**config.mk**
```make
export PLATFORM = asap7
export DESIGN_NAME = hazard_ctrl
export DESIGN_NICKNAME = d
export VERILOG_FILES = /design/src/rtl/hazard_ctrl.sv
export SDC_FILE = /design/constraint.sdc
export NUM_CORES = 1
export LEC_CHECK = 0
export BUFFER_PORTS_ARGS = -buffer_cell BUFx2_ASAP7_75t_R
export CAP_MARGIN = 0
export CORE_UTILIZATION = 51
export CORNER = TC
export DETAILED_ROUTE_END_ITERATION = 8
export GPL_ROUTABILITY_DRIVEN = 0
export PLACE_DENSITY = 0.86
export SLEW_MARGIN = 0
export SYNTH_ARGS = -nofsm -noshare
export SYNTH_HDL_FRONTEND = slang
export SYNTH_SLANG_ARGS = --single-unit
export TNS_END_PERCENT = 20
```
**constraint.sdc**
```tcl
# times in ps, capacitances in fF
create_clock -name clk -period 640 [get_ports clk]
set_clock_uncertainty 5 [all_clocks]
set_input_delay 32 -clock clk [delete_from_list [all_inputs] [get_ports clk]]
set_output_delay 32 -clock clk [all_outputs]
set_load 5 [all_outputs]
```
**src/rtl/hazard_ctrl.sv**
```systemverilog
// hazard_ctrl: pipeline hazard controller (load-use stall, branch flush,
// data-memory wait with sticky timeout) plus optional performance counters.
// Define HAZARD_PERF_EN to build the stall/flush counters; otherwise the
// counter ports are tied to zero.
module hazard_ctrl #(
    parameter int unsigned FLUSH_CYCLES = 1,
    parameter int unsigned MAX_WAIT     = 255
) (
    input  logic        clk,
    input  logic        rst_n,
    input  logic [4:0]  rs_id,
    input  logic [4:0]  rt_id,
    input  logic [4:0]  rt_ex,
    input  logic        MemRead_ex,
    input  logic        branch_taken_ex,
    input  logic        dmem_busy,
    output logic        pc_write,
    output logic        ifid_write,
    output logic        idex_bubble,
    output logic        ifid_flush,
    output logic        pipe_hold,
    output logic        mem_timeout,
    output logic [15:0] stall_cnt,
    output logic [15:0] flush_cnt
);

    typedef enum logic [1:0] {RUN, FLUSH, MEM_WAIT} state_t;

    localparam logic [1:0] FL_INIT = 2'(FLUSH_CYCLES - 1);
    localparam logic [7:0] WAIT_LIM = 8'(MAX_WAIT);

    state_t     state, state_nx, eff_state;
    logic [1:0] flush_left, flush_left_nx;
    logic [7:0] wait_cnt, wait_cnt_nx;
    logic       load_use;

    assign load_use = MemRead_ex && (rt_ex != '0) && ((rt_ex == rs_id) || (rt_ex == rt_id));

    // Mealy decode of controls and next state; MEM_WAIT releasing behaves as its target state
    always_comb begin
        pc_write      = 1'b0;
        ifid_write    = 1'b0;
        idex_bubble   = 1'b0;
        ifid_flush    = 1'b0;
        pipe_hold     = 1'b0;
        state_nx      = state;
        flush_left_nx = flush_left;
        wait_cnt_nx   = wait_cnt;
        eff_state     = state;
        if (dmem_busy) begin
            pipe_hold   = 1'b1;
            state_nx    = MEM_WAIT;
            wait_cnt_nx = (wait_cnt >= WAIT_LIM) ? WAIT_LIM : wait_cnt + 8'd1;
        end else begin
            wait_cnt_nx = '0;
            if (state == MEM_WAIT)
                eff_state = (flush_left != '0) ? FLUSH : RUN;
            if (eff_state == FLUSH) begin
                pc_write      = 1'b1;
                ifid_write    = 1'b1;
                ifid_flush    = 1'b1;
                idex_bubble   = 1'b1;
                flush_left_nx = flush_left - 2'd1;
                state_nx      = (flush_left == 2'd1) ? RUN : FLUSH;
            end else if (branch_taken_ex) begin
                pc_write      = 1'b1;
                ifid_write    = 1'b1;
                ifid_flush    = 1'b1;
                idex_bubble   = 1'b1;
                flush_left_nx = FL_INIT;
                state_nx      = (FL_INIT != '0) ? FLUSH : RUN;
            end else if (load_use) begin
                idex_bubble   = 1'b1;
                state_nx      = RUN;
            end else begin
                pc_write      = 1'b1;
                ifid_write    = 1'b1;
                state_nx      = RUN;
            end
        end
        if (!rst_n) begin
            pc_write    = 1'b0;
            ifid_write  = 1'b0;
            idex_bubble = 1'b0;
            ifid_flush  = 1'b0;
            pipe_hold   = 1'b0;
        end
    end

    // State, flush/wait bookkeeping and sticky timeout
    always_ff @(posedge clk or negedge rst_n) begin
        if (!rst_n) begin
            state       <= RUN;
            flush_left  <= '0;
            wait_cnt    <= '0;
            mem_timeout <= 1'b0;
        end else begin
            state      <= state_nx;
            flush_left <= flush_left_nx;
            wait_cnt   <= wait_cnt_nx;
            if (dmem_busy && (wait_cnt_nx == WAIT_LIM))
                mem_timeout <= 1'b1;
        end
    end

`ifdef HAZARD_PERF_EN
    // Saturating performance counters for stalled and flushed cycles
    always_ff @(posedge clk or negedge rst_n) begin
        if (!rst_n) begin
            stall_cnt <= '0;
            flush_cnt <= '0;
        end else begin
            if (!pc_write && (stall_cnt != '1))
                stall_cnt <= stall_cnt + 16'd1;
            if (ifid_flush && (flush_cnt != '1))
                flush_cnt <= flush_cnt + 16'd1;
        end
    end
`else
    assign stall_cnt = '0;
    assign flush_cnt = '0;
`endif

endmodule

```
# [Word level (Yosys, flattened, before mapping)]
# Index checks and enable logic that the tools add are counted.
[classes] order_cmp=1 reduce_logical=8 addsub=2 n_eq_ne=6 bitwise=1 mux=26
[ops] op="1-bit 2-to-1 mux" count=19
[ops] op="8-bit 2-to-1 mux" count=2
[ops] op="5-bit == test" count=2
[ops] op="2-bit 2-to-1 mux" count=5
[ops] op="8-bit by 1-bit adder with 8-bit output (second input constant)" count=1
[ops] op="8-bit == test (second input constant)" count=1
[ops] op="8-bit >= comparator (second input constant)" count=1
[ops] op="5-bit nonzero test" count=1
[ops] op="2-bit by 1-bit == test with 1-bit output (second input constant)" count=2
[ops] op="2-bit nonzero test" count=2
[ops] op="1-bit logical AND" count=3
[ops] op="2-bit == test (second input constant)" count=1
[ops] op="2-bit AND reduction" count=1
[ops] op="2-bit by 1-bit subtractor with 2-bit output (second input constant)" count=1
[ops] op="1-bit logical OR" count=1
[ops] op="1-bit NOT" count=1
[totals] in_bits=20 word_cells=48 regBits=13 output_inout_bits=38

# [Logic depth before layout (Yosys ltp)]
# Gate-level depths: netlist (run 1).
[logic_depth] word_depth=8 mapped_depth=5

# [Worst setup path after synthesis (run 1)]
# No wires, ideal clock.
[synth_path] path_type="register -> output" start="reg flush_left[1]" end="out pc_write" slack_ps=391.2 t_required_ps=603.0 n_path_buf=1 path_stages_with_launch=6 t_arrival_ps=211.8 cell_sequence="DFFASRHQNx1 INVx1 OA211x2 NOR3x1 AOI21x1 BUFx2"
[synth_via] elab_chain_cells=8
[synth_rtl] item="from (decl)" line="33" source="logic [1:0] flush_left, flush_left_nx;"
[synth_rtl] item="from (signal assigned)" line="99" source="flush_left <= flush_left_nx;"
[synth_rtl] item="2-bit nonzero test" line="57" source="eff_state = (flush_left != '0) ? FLUSH : RUN;"
[synth_rtl] item="1-bit 2-to-1 mux" line="57"
[synth_rtl] item="2-bit 2-to-1 mux" line="56" source="if (state == MEM_WAIT)"
[synth_rtl] item="2-bit 2-to-1 mux" line="50" source="if (dmem_busy) begin"
[synth_rtl] item="2-bit by 1-bit == test with 1-bit output" line="58" source="if (eff_state == FLUSH) begin"
[synth_rtl] item="1-bit 2-to-1 mux (3 in series)"
[synth_rtl] item="to (decl)" line="17" source="output logic pc_write,"
# Every way passes these cells. The select of a mux whose other input is x is not followed.

# [Worst setup path in the final report (run 1)]
[layout_path] start="reg flush_left[1]" end="out idex_bubble"
[layout_via] elab_chain_cells=8
[layout_rtl] item="2-bit nonzero test" line="57"
[layout_rtl] item="1-bit 2-to-1 mux" line="57"
[layout_rtl] item="2-bit 2-to-1 mux" line="56"
[layout_rtl] item="2-bit 2-to-1 mux" line="50"
[layout_rtl] item="2-bit by 1-bit == test with 1-bit output" line="58"
[layout_rtl] item="1-bit 2-to-1 mux" line="58"
[layout_rtl] item="1-bit 2-to-1 mux" line="50"
[layout_rtl] item="1-bit 2-to-1 mux" line="81" source="if (!rst_n) begin"
[layout_rtl] item="to (decl)" line="19" source="output logic idex_bubble,"
# Every way passes these cells. The select of a mux whose other input is x is not followed.

==> results.ini, run 1 <==
[sta]
slew_violations=0
fmax_ghz=3.35
rsz0062_at_grt=no
setup_violations=0
slew_headroom_pct=78.7
worstMarginPinSlew_ps=68.1
fin_crit_ps=299
hold_viol=0
timing.setup.tns_ps=0
fin_crit_sh_pct=46.7
whs_ps=2.72

[yosys]
synth.most_common_cell=BUFx2
synth_cells=121
synth_seq_area_share_pct=32.3
synth_area_leader_cell=DFFASRHQNx1
syn_avg_cell_area_um2=0.126
async_flop_share_pct=100
synth_commonest_cells=BUFx2, DFFASRHQNx1, XNOR2x2, INVx1, OA21x2
ys_warn_count=1
ys_ff_latch=13
synth_area_um2=15.2
synth_flop_cell=DFFASRHQNx1
synth.top_cell.area_share_pct=32.3
synth.area.top_cells=DFFASRHQNx1, BUFx2, XNOR2x2
ys_types=25

[finish]
area_delta_synth_final_pct=18.2
regArea_um2=4.93
fillCellCount=155
n_antenna_cell=0
multi_input_area_um2=7.26
final_area_um2=18.0
drive_gt1_share_pct=41.6
fin_nets=182
finalCoreUtilization_pct=65.0

[global_routing]
grt_pass1_vias=1072
grt_overflow=0
grt_first_pass_wirelength_um=466
grt_max_degree=17
grt_use_total_pct=6.29

[run_status]
status=finished, final reports clean

[routing]
wl_per_cell_um=1.41
via_per_inst=5.32
routed_wirelength_um=281
num_vias=1058
drcViolationCount=0
first_pass_iters=2
drtAntennaViolNets=0
drt_iter0_drc=14

[clock_network]
cts-root-buf=BUFx2
clock-sinks=13
path_clk_slew_ps=22
cts_buffer_depth=2
cts_repair_resize_count=0
cts_max_level=1
cts_made_buffers=3
tritoncts=done
insertion_delay_ps=41

[critical_path]
r2r.worst_path.cells=4
max_stage_delay_ps=65
worst_path_most_repeated_cell=OA211x2
crit_chain=INVx1 -> OA211x2 -> OR3x1 -> OA211x2 -> BUFx2
crit_family=compound AO/OA/AOI/OAI gates
cp_slowest_cell=DFFASRHQNx1
start_kind=flip-flop
r2r_slack_ps=383
r2r-end=mem_timeout
r2r_start=wait_cnt[0]
crit_type=flip-flop to output pin
endpoint_kind=output pin
required_ps=603
arrival_ps=262
critical_path_buf_inv_count=2
critical_path_peak_fanout=5

[floorplan]
die_area_um2=55.7
ios=58
core_um2=27.7
start_util_pct=55.0
die_w_um=7.47
rows=19
die_height_um=7.47

[placement]
dp_hpwl_um=250
io_buffers=25
placed_area_um2=17.6

[power_and_ir_drop]
clkPwrFrac_pct=29.0
seqPwrFrac_pct=33.2
ir_drop_mv=1.96
combPwrFrac_pct=37.8
switching_share_pct=41.8
p_sw_uw=19.5
p_leak_nw=11.8
p_per_area_nw_per_um2=2600
p_int_uw=27.2

[hold_path]
hp-class=input pin to async pin

[flow_run]
cap_violations=0

-- routing by layer --
layer	GRT usage (%)	wire (um)	vias to the layer above
M4	4.57	38	37
M1	-	-	403
M7	0	0	-
M5	2.59	21	0
M2	11.4	85	526
M6	0	0	0
M3	12.5	134	92
-- area by class of cell --
cell class	instances	share of cell area [%]
Multi-Input combinational cell	61	40.3
Sequential cell	13	27.4
Timing Repair Buffer	27	10.9
Tie cell	45	10.9
Tap cell	38	6.15
Inverter	11	2.67
Clock buffer	4	1.62
-- power groups by stage --
stage,registers (mW),clock network (mW),logic (mW)
floorplan,0.0158,0,0.0168
global placement,0.0159,0,0.0172
detailed placement,0.0159,0,0.0173
CTS,0.0155,0.0139,0.0175
global route,0.0155,0.0146,0.0184
finish,0.0155,0.0136,0.0177
-- metrics by stage --
stage	total power, mW	instances	setup WS [ps]
2_1_floorplan	0.0327	164	391
3_3_place_gp	0.0331	193	393
3_5_place_dp	0.0333	193	389
4_1_cts	0.0470	199	341
5_1_grt	0.0485	199	333
6_report	0.0468	199	341
-- cells in the final DEF, fill, tap and decap left out --
master / netlist / routed
AND2x2: 4 / 4
AND3x1: 2 / 2
AND5x1: 2 / 2
AO21x1: 2 / 2
AO221x1: 1 / 1
AO31x2: 1 / 1
AO32x1: 1 / 1
AOI21x1: 3 / 3
BUFx2: 34 / 31
DFFASRHQNx1: 13 / 13
INVx1: 11 / 11
NAND2x1: 2 / 2
NOR2x1: 4 / 4
NOR3x1: 2 / 2
OA211x2: 6 / 6
OA21x2: 7 / 7
OAI21x1: 1 / 1
OR2x2: 3 / 3
OR3x1: 4 / 4
OR5x1: 1 / 1
OR5x2: 1 / 1
TIEHIx1: 1 / 13
TIELOx1: 1 / 32
XNOR2x2: 13 / 13
XOR2x2: 1 / 1
-- worst max-delay path by stage --
stage,from,end,cells past startpoint
floorplan,flush_left[1],pc_write,5
global placement,wait_cnt[0],wait_cnt[6],4
detailed placement,wait_cnt[0],mem_timeout,4
CTS,flush_left[1],idex_bubble,5
global route,flush_left[1],idex_bubble,5
finish,flush_left[1],idex_bubble,5
-- registers in the layout, summed over array words and instances, names as in the netlist --
signal       cells
flush_left       2
state            2
mem_timeout      1
wait_cnt         8
-- cells by family (layout without fill, tap and decap cells) --
kind of cell	Yosys count	count (layout)	synth area share, %
DFF	13	13	32.3
other	2	45	0.574
AOI/OAI and AO/OA	22	22	16.7
buffers and inverters	45	42	19.4
xor gates and xnor gates	14	14	14.7
and+or+nand+nor	25	25	16.2
-- what timing repair did --
| item | 4_1_cts | 5_1_grt |
|---|---|---|
| endpoints found under the hold margin | 14 | 0 |
| hold buffers | 2 | 0 |
| setup buffers | 0 | 0 |
(Power assumes the default switching activity.)
==> run 2, diff against run 1 <==
CORE_UTILIZATION = 43   (was 51)
PLACE_DENSITY = 0.78   (was 0.86)
clock period = 267 ps   (was 640 ps; I/O delays follow)
==> run 2 against run 1 <==
Critical path type unchanged; clock power grew 150%; design area grew 6.3%; setup slack lost 340 ps; wire length grew 7.5%; highest routed layer unchanged; cell count grew 7.5%; largest cell class unchanged; worst hold slack gained 1.6 ps; first-iteration DRC count shrank 7.1%.
==> results.ini, run 2 (synthesized netlist as in run 1, its figures left out) <==
[sta]
hold_viol=0  ; unchanged
slew_violations=0  ; unchanged
fin_crit_ps=262
worstMarginPinSlew_ps=58.6  ; -9.50 ps
setup_violations=0  ; unchanged
fmax_ghz=3.81
timing.setup.tns_ps=0  ; unchanged
fin_crit_sh_pct=98.2
slew_headroom_pct=81.7  ; +3.0 points
setup_ws_ps=4.67  ; -337 ps

[placement]
pre_cts_ws_ps=23.9  ; -365 ps
dp_hpwl_um=246  ; -1.6%
placed_area_um2=17.9  ; +1.7%
io_buffers=25  ; unchanged

[critical_path]
required_ps=249  ; -354 ps
arrival_ps=244  ; -18 ps
crit_type=flip-flop to output pin
critical_path_peak_fanout=2  ; -3
start_kind=flip-flop
endpoint_kind=output pin

[hold_path]
hp-class=input pin to async pin

[clock_network]
cts_made_buffers=3  ; unchanged
cts-root-buf=BUFx2
tritoncts=done
cts_buffer_depth=2  ; unchanged
path_clk_slew_ps=25  ; +2 ps
cts_max_level=1  ; unchanged
clock-sinks=13  ; unchanged
insertion_delay_ps=42  ; about the same

[power_and_ir_drop]
ir_drop_mv=4.03  ; +110%
p_per_area_nw_per_um2=6090  ; +130%
p_leak_nw=13.6  ; +15%

[routing]
drtAntennaViolNets=0  ; unchanged
drt_iter0_drc=13  ; -1
wl_per_cell_um=1.41  ; about the same
first_pass_iters=2  ; unchanged
via_per_inst=5.19  ; -2.4%
routed_wirelength_um=302  ; +7.5%
num_vias=1111  ; +5.0%
drcViolationCount=0  ; unchanged

[global_routing]
grt_overflow=0  ; unchanged
grt_pass1_vias=1173  ; +9.4%
grt_use_total_pct=6.12  ; -0.18 points
grt_first_pass_wirelength_um=478  ; +2.6%
grt_max_degree=14  ; -3

[finish]
top_register=wait_cnt
fin_nets=193  ; +6.0%
final_area_um2=19.1  ; +6.3%
largestRegisters=wait_cnt x8, flush_left x2, state x2
drive_gt1_share_pct=45.9  ; +4.3 points
largest_reg_flops=8  ; unchanged
area_delta_synth_final_pct=25.6
n_antenna_cell=0  ; unchanged
final_cell_mix=TIELOx1, BUFx2, XNOR2x2, DFFASRHQNx1, TIEHIx1

[floorplan]
start_util_pct=45.7  ; -9.3 points
rows=21  ; +2
die_area_um2=63.2  ; +13%
ios=58  ; unchanged
die_w_um=7.95  ; +6.5%
die_height_um=7.95  ; +6.5%
core_um2=33.4  ; +20%

[run_status]
status=finished, final reports clean

[flow_run]
cap_violations=0  ; unchanged

## run 2: changes by cell type in the layout (fill, tap and decap cells not counted), sizes merged
cell,previous run,this run
BUF,31,42
## run 2: where the power goes
part / switching (mW) / internal [mW] / leakage (nW)
combinational: 0.0294 / 0.0172 / 11.4
clock: 0.0187 / 0.0152 / 0.273
sequential: 0.000898 / 0.0353 / 1.91
total: 0.0490 / 0.0676 / 13.6
## run 2: path summary, 6_finish.rpt
kind	to	slack (ps)	depth (start not counted)	from
max in group asynchronous	wait_cnt[4]	229	3	rst_n
min	wait_cnt[6]	4	3	rst_n
max reg2reg	wait_cnt[6]	20	4	wait_cnt[2]
min in group clk	flush_left[0]	12	4	branch_taken_ex
min reg2reg	mem_timeout	58	2	mem_timeout
max	idex_bubble	5	5	state[1]
## run 2: area by class of cell
cell class                      count  area (um^2)
Fill cell                         172         14.2
Multi-Input combinational cell     61         7.26
Sequential cell                    13         4.93
Timing Repair Buffer               38         2.97
Tie cell                           45         1.97
Tap cell                           42         1.22
Inverter                           11        0.496
Clock buffer                        4        0.292
## run 2: timing repair
item | 4_1_cts | 5_1_grt
pin swaps | 0 | 2
gates resized for setup | 1 | 3
setup buffers | 6 | 1
endpoints found under the hold margin | 18 | 0
endpoints found under the setup margin | 2 | 1
hold buffers | 4 | 0
## run 2: worst max-delay path, cell delays in order, from the launching register on
cell         delay [ps]
DFFASRHQNx1          63
INVx1                13
OA211x2              42
OR3x1                29
OA211x2              33
BUFx6f               21
## run 2: per-stage QoR
step	std cells	hold WS (ps)	util [%]	power (mW)
finish	214	4.36	57.4	0.117
global route	214	6.14	57.4	0.120
CTS	213	4.88	56.9	0.116
detailed placement	199	17.2	53.5	0.0809
global placement	199	17.1	53.5	0.0804
floorplan	164	-12.8	-	0.0783
## run 2: routing by layer
metal	global-route usage, %	up-vias	wire (um)
M7	0	-	0
M6	0	0	0
M5	3.05	0	22
M4	4.71	28	56
M3	12.1	101	141
M2	10.4	557	82
M1	-	425	-
==> run 3, diff against run 2 <==
CORE_UTILIZATION = 47   (was 43)
PLACE_DENSITY = 0.81   (was 0.78)
clock period = 258 ps   (was 267 ps; I/O delays follow)
==> run 3 against run 2 <==
The run now ends with negative setup slack unresolved; total power rose by 3.6%; wire length fell by 1.3%; register-to-register slack got worse by 3 ps; clock power rose by 2%.
==> results.ini, run 3 (synthesized netlist as in run 1, its figures left out) <==
[run_status]
status=finished, violations left
violations=negative setup slack

[global_routing]
grt_pass1_vias=1161  ; -1.0%
grt_max_degree=14  ; unchanged
grt_use_total_pct=6.46  ; +0.35 points
grt_overflow=0  ; unchanged
grt_first_pass_wirelength_um=491  ; +2.7%

[sta]
setup_ws_ps=-4.50  ; -9.17 ps
fin_crit_ps=262
fmax_ghz=3.81
hold_viol=0  ; unchanged
rsz0062_at_grt=yes
slew_headroom_pct=81.1  ; -0.55 points
fin_crit_sh_pct=102
setup_violations=1  ; +1
slew_violations=0  ; unchanged
worstMarginPinSlew_ps=60.4  ; +1.77 ps
whs_ps=3.49  ; -0.872 ps
timing.setup.tns_ps=-4.50  ; -4.50 ps

[finish]
fillCellCount=180  ; +4.7%
largestRegisters=wait_cnt x8, flush_left x2, state x2
n_antenna_cell=0  ; unchanged
top_register=wait_cnt
final_cell_mix=TIELOx1, BUFx2, XNOR2x2, DFFASRHQNx1, TIEHIx1
final_area_um2=19.3  ; +0.61%
instances_no_fill=214  ; unchanged
area_delta_synth_final_pct=26.4
multi_input_area_um2=7.26  ; unchanged
fin_nets=195  ; +1.0%
finalCoreUtilization_pct=63.5  ; +6.1 points
largest_reg_flops=8  ; unchanged
regArea_um2=4.93  ; unchanged
drive_gt1_share_pct=46.6  ; +0.62 points

[critical_path]
r2r.worst_path.cells=4  ; unchanged
startpoint=state[1]
critical_path_peak_fanout=2  ; unchanged
arrival_ps=245  ; about the same
cp_slowest_cell=DFFASRHQNx1
crit_type=flip-flop to output pin
crit_chain=INVx1 -> OA211x2 -> OR3x1 -> OA211x2 -> BUFx6f
endpoint_kind=output pin
r2r_start=wait_cnt[1]
crit_end=idex_bubble
max_stage_delay_ps=64  ; about the same
required_ps=240  ; -9 ps
worst_path_most_repeated_cell=OA211x2
r2r-end=wait_cnt[6]
start_kind=flip-flop
r2r_slack_ps=18  ; -3 ps

[placement]
io_buffers=25  ; unchanged
pre_cts_ws_ps=19.7  ; -4.24 ps
dp.cells=198  ; -0.50%
placed_area_um2=17.9  ; +0.16%
dp_hpwl_um=245  ; -0.24%

[routing]
routed_wirelength_um=298  ; -1.3%
drcViolationCount=0  ; unchanged
first_pass_iters=2  ; unchanged
wl_per_cell_um=1.39  ; -1.3%
num_vias=1134  ; +2.1%
drtAntennaViolNets=0  ; unchanged
drt_iter0_drc=37  ; +24
via_per_inst=5.30  ; +2.1%

[clock_network]
cts_buffer_depth=2  ; unchanged
insertion_delay_ps=41  ; about the same
path_clk_slew_ps=24  ; about the same
cts_max_level=1  ; unchanged
cts-root-buf=BUFx2
clock-sinks=13  ; unchanged
cts_made_buffers=3  ; unchanged
tritoncts=done

[floorplan]
rows=20  ; -4.8%
ios=58  ; unchanged
die_area_um2=59.2  ; -6.4%
core_um2=30.3  ; -9.1%
start_util_pct=50.2  ; +4.6 points
die_height_um=7.69  ; -3.3%
die_w_um=7.69  ; -3.3%

[power_and_ir_drop]
p_leak_nw=13.9  ; +2.1%
power_uw=121  ; +3.6%
ir_drop_mv=3.88  ; -3.8%
p_per_area_nw_per_um2=6280  ; +3.0%

[hold_path]
hp-class=input pin to async pin

[flow_run]
cap_violations=0  ; unchanged

==> run 3: critical path, delay by kind of cell (launching register included) <==
kind	cells	cell delay [ps]
flip-flops	1	64
buffers and inverters	2	36
AO/OA/AOI/OAI	2	73
AND/OR/NAND/NOR	1	30
==> run 3: where the power goes <==
group / total, mW / internal, mW / switching (mW)
clock: 0.0345 / 0.0157 / 0.0188
combinational: 0.0490 / 0.0183 / 0.0307
sequential: 0.0373 / 0.0365 / 0.000825
total: 0.121 / 0.0706 / 0.0503
==> run 3: area by class of cell <==
type                    count  share of cell area, %
multi-input cells          61                   37.7
tie cells                  45                   10.2
repair buffers             40                   16.4
flip-flops and latches     13                   25.6
clock buffers               4                   1.51
well taps                  40                   6.06
inverters                  11                   2.57
==> run 3: worst min-delay path by stage <==
stage          start             to
2_1_floorplan  rst_n  flush_left[0]
3_3_place_gp   rst_n    wait_cnt[5]
3_5_place_dp   rst_n  flush_left[1]
4_1_cts        rst_n    wait_cnt[5]
5_1_grt        rst_n  flush_left[0]
6_report       rst_n    wait_cnt[5]
==> run 3: repair_timing <==
item / 4_1_cts / 5_1_grt
gates resized for setup: 4 / 0
endpoints found under the hold margin: 19 / 0
hold buffers: 4 / 0
setup buffers: 7 / 1
endpoints found under the setup margin: 4 / 3
==> run 3: routing by layer <==
layer / global-route usage (%) / vias to the layer above / wire, um
M6: 0 / 0 / 0
M5: 3.68 / 0 / 24
M7: 0 / - / 0
M4: 4.10 / 31 / 48
M3: 12.2 / 107 / 135
M1: - / 429 / -
M2: 11.9 / 567 / 89
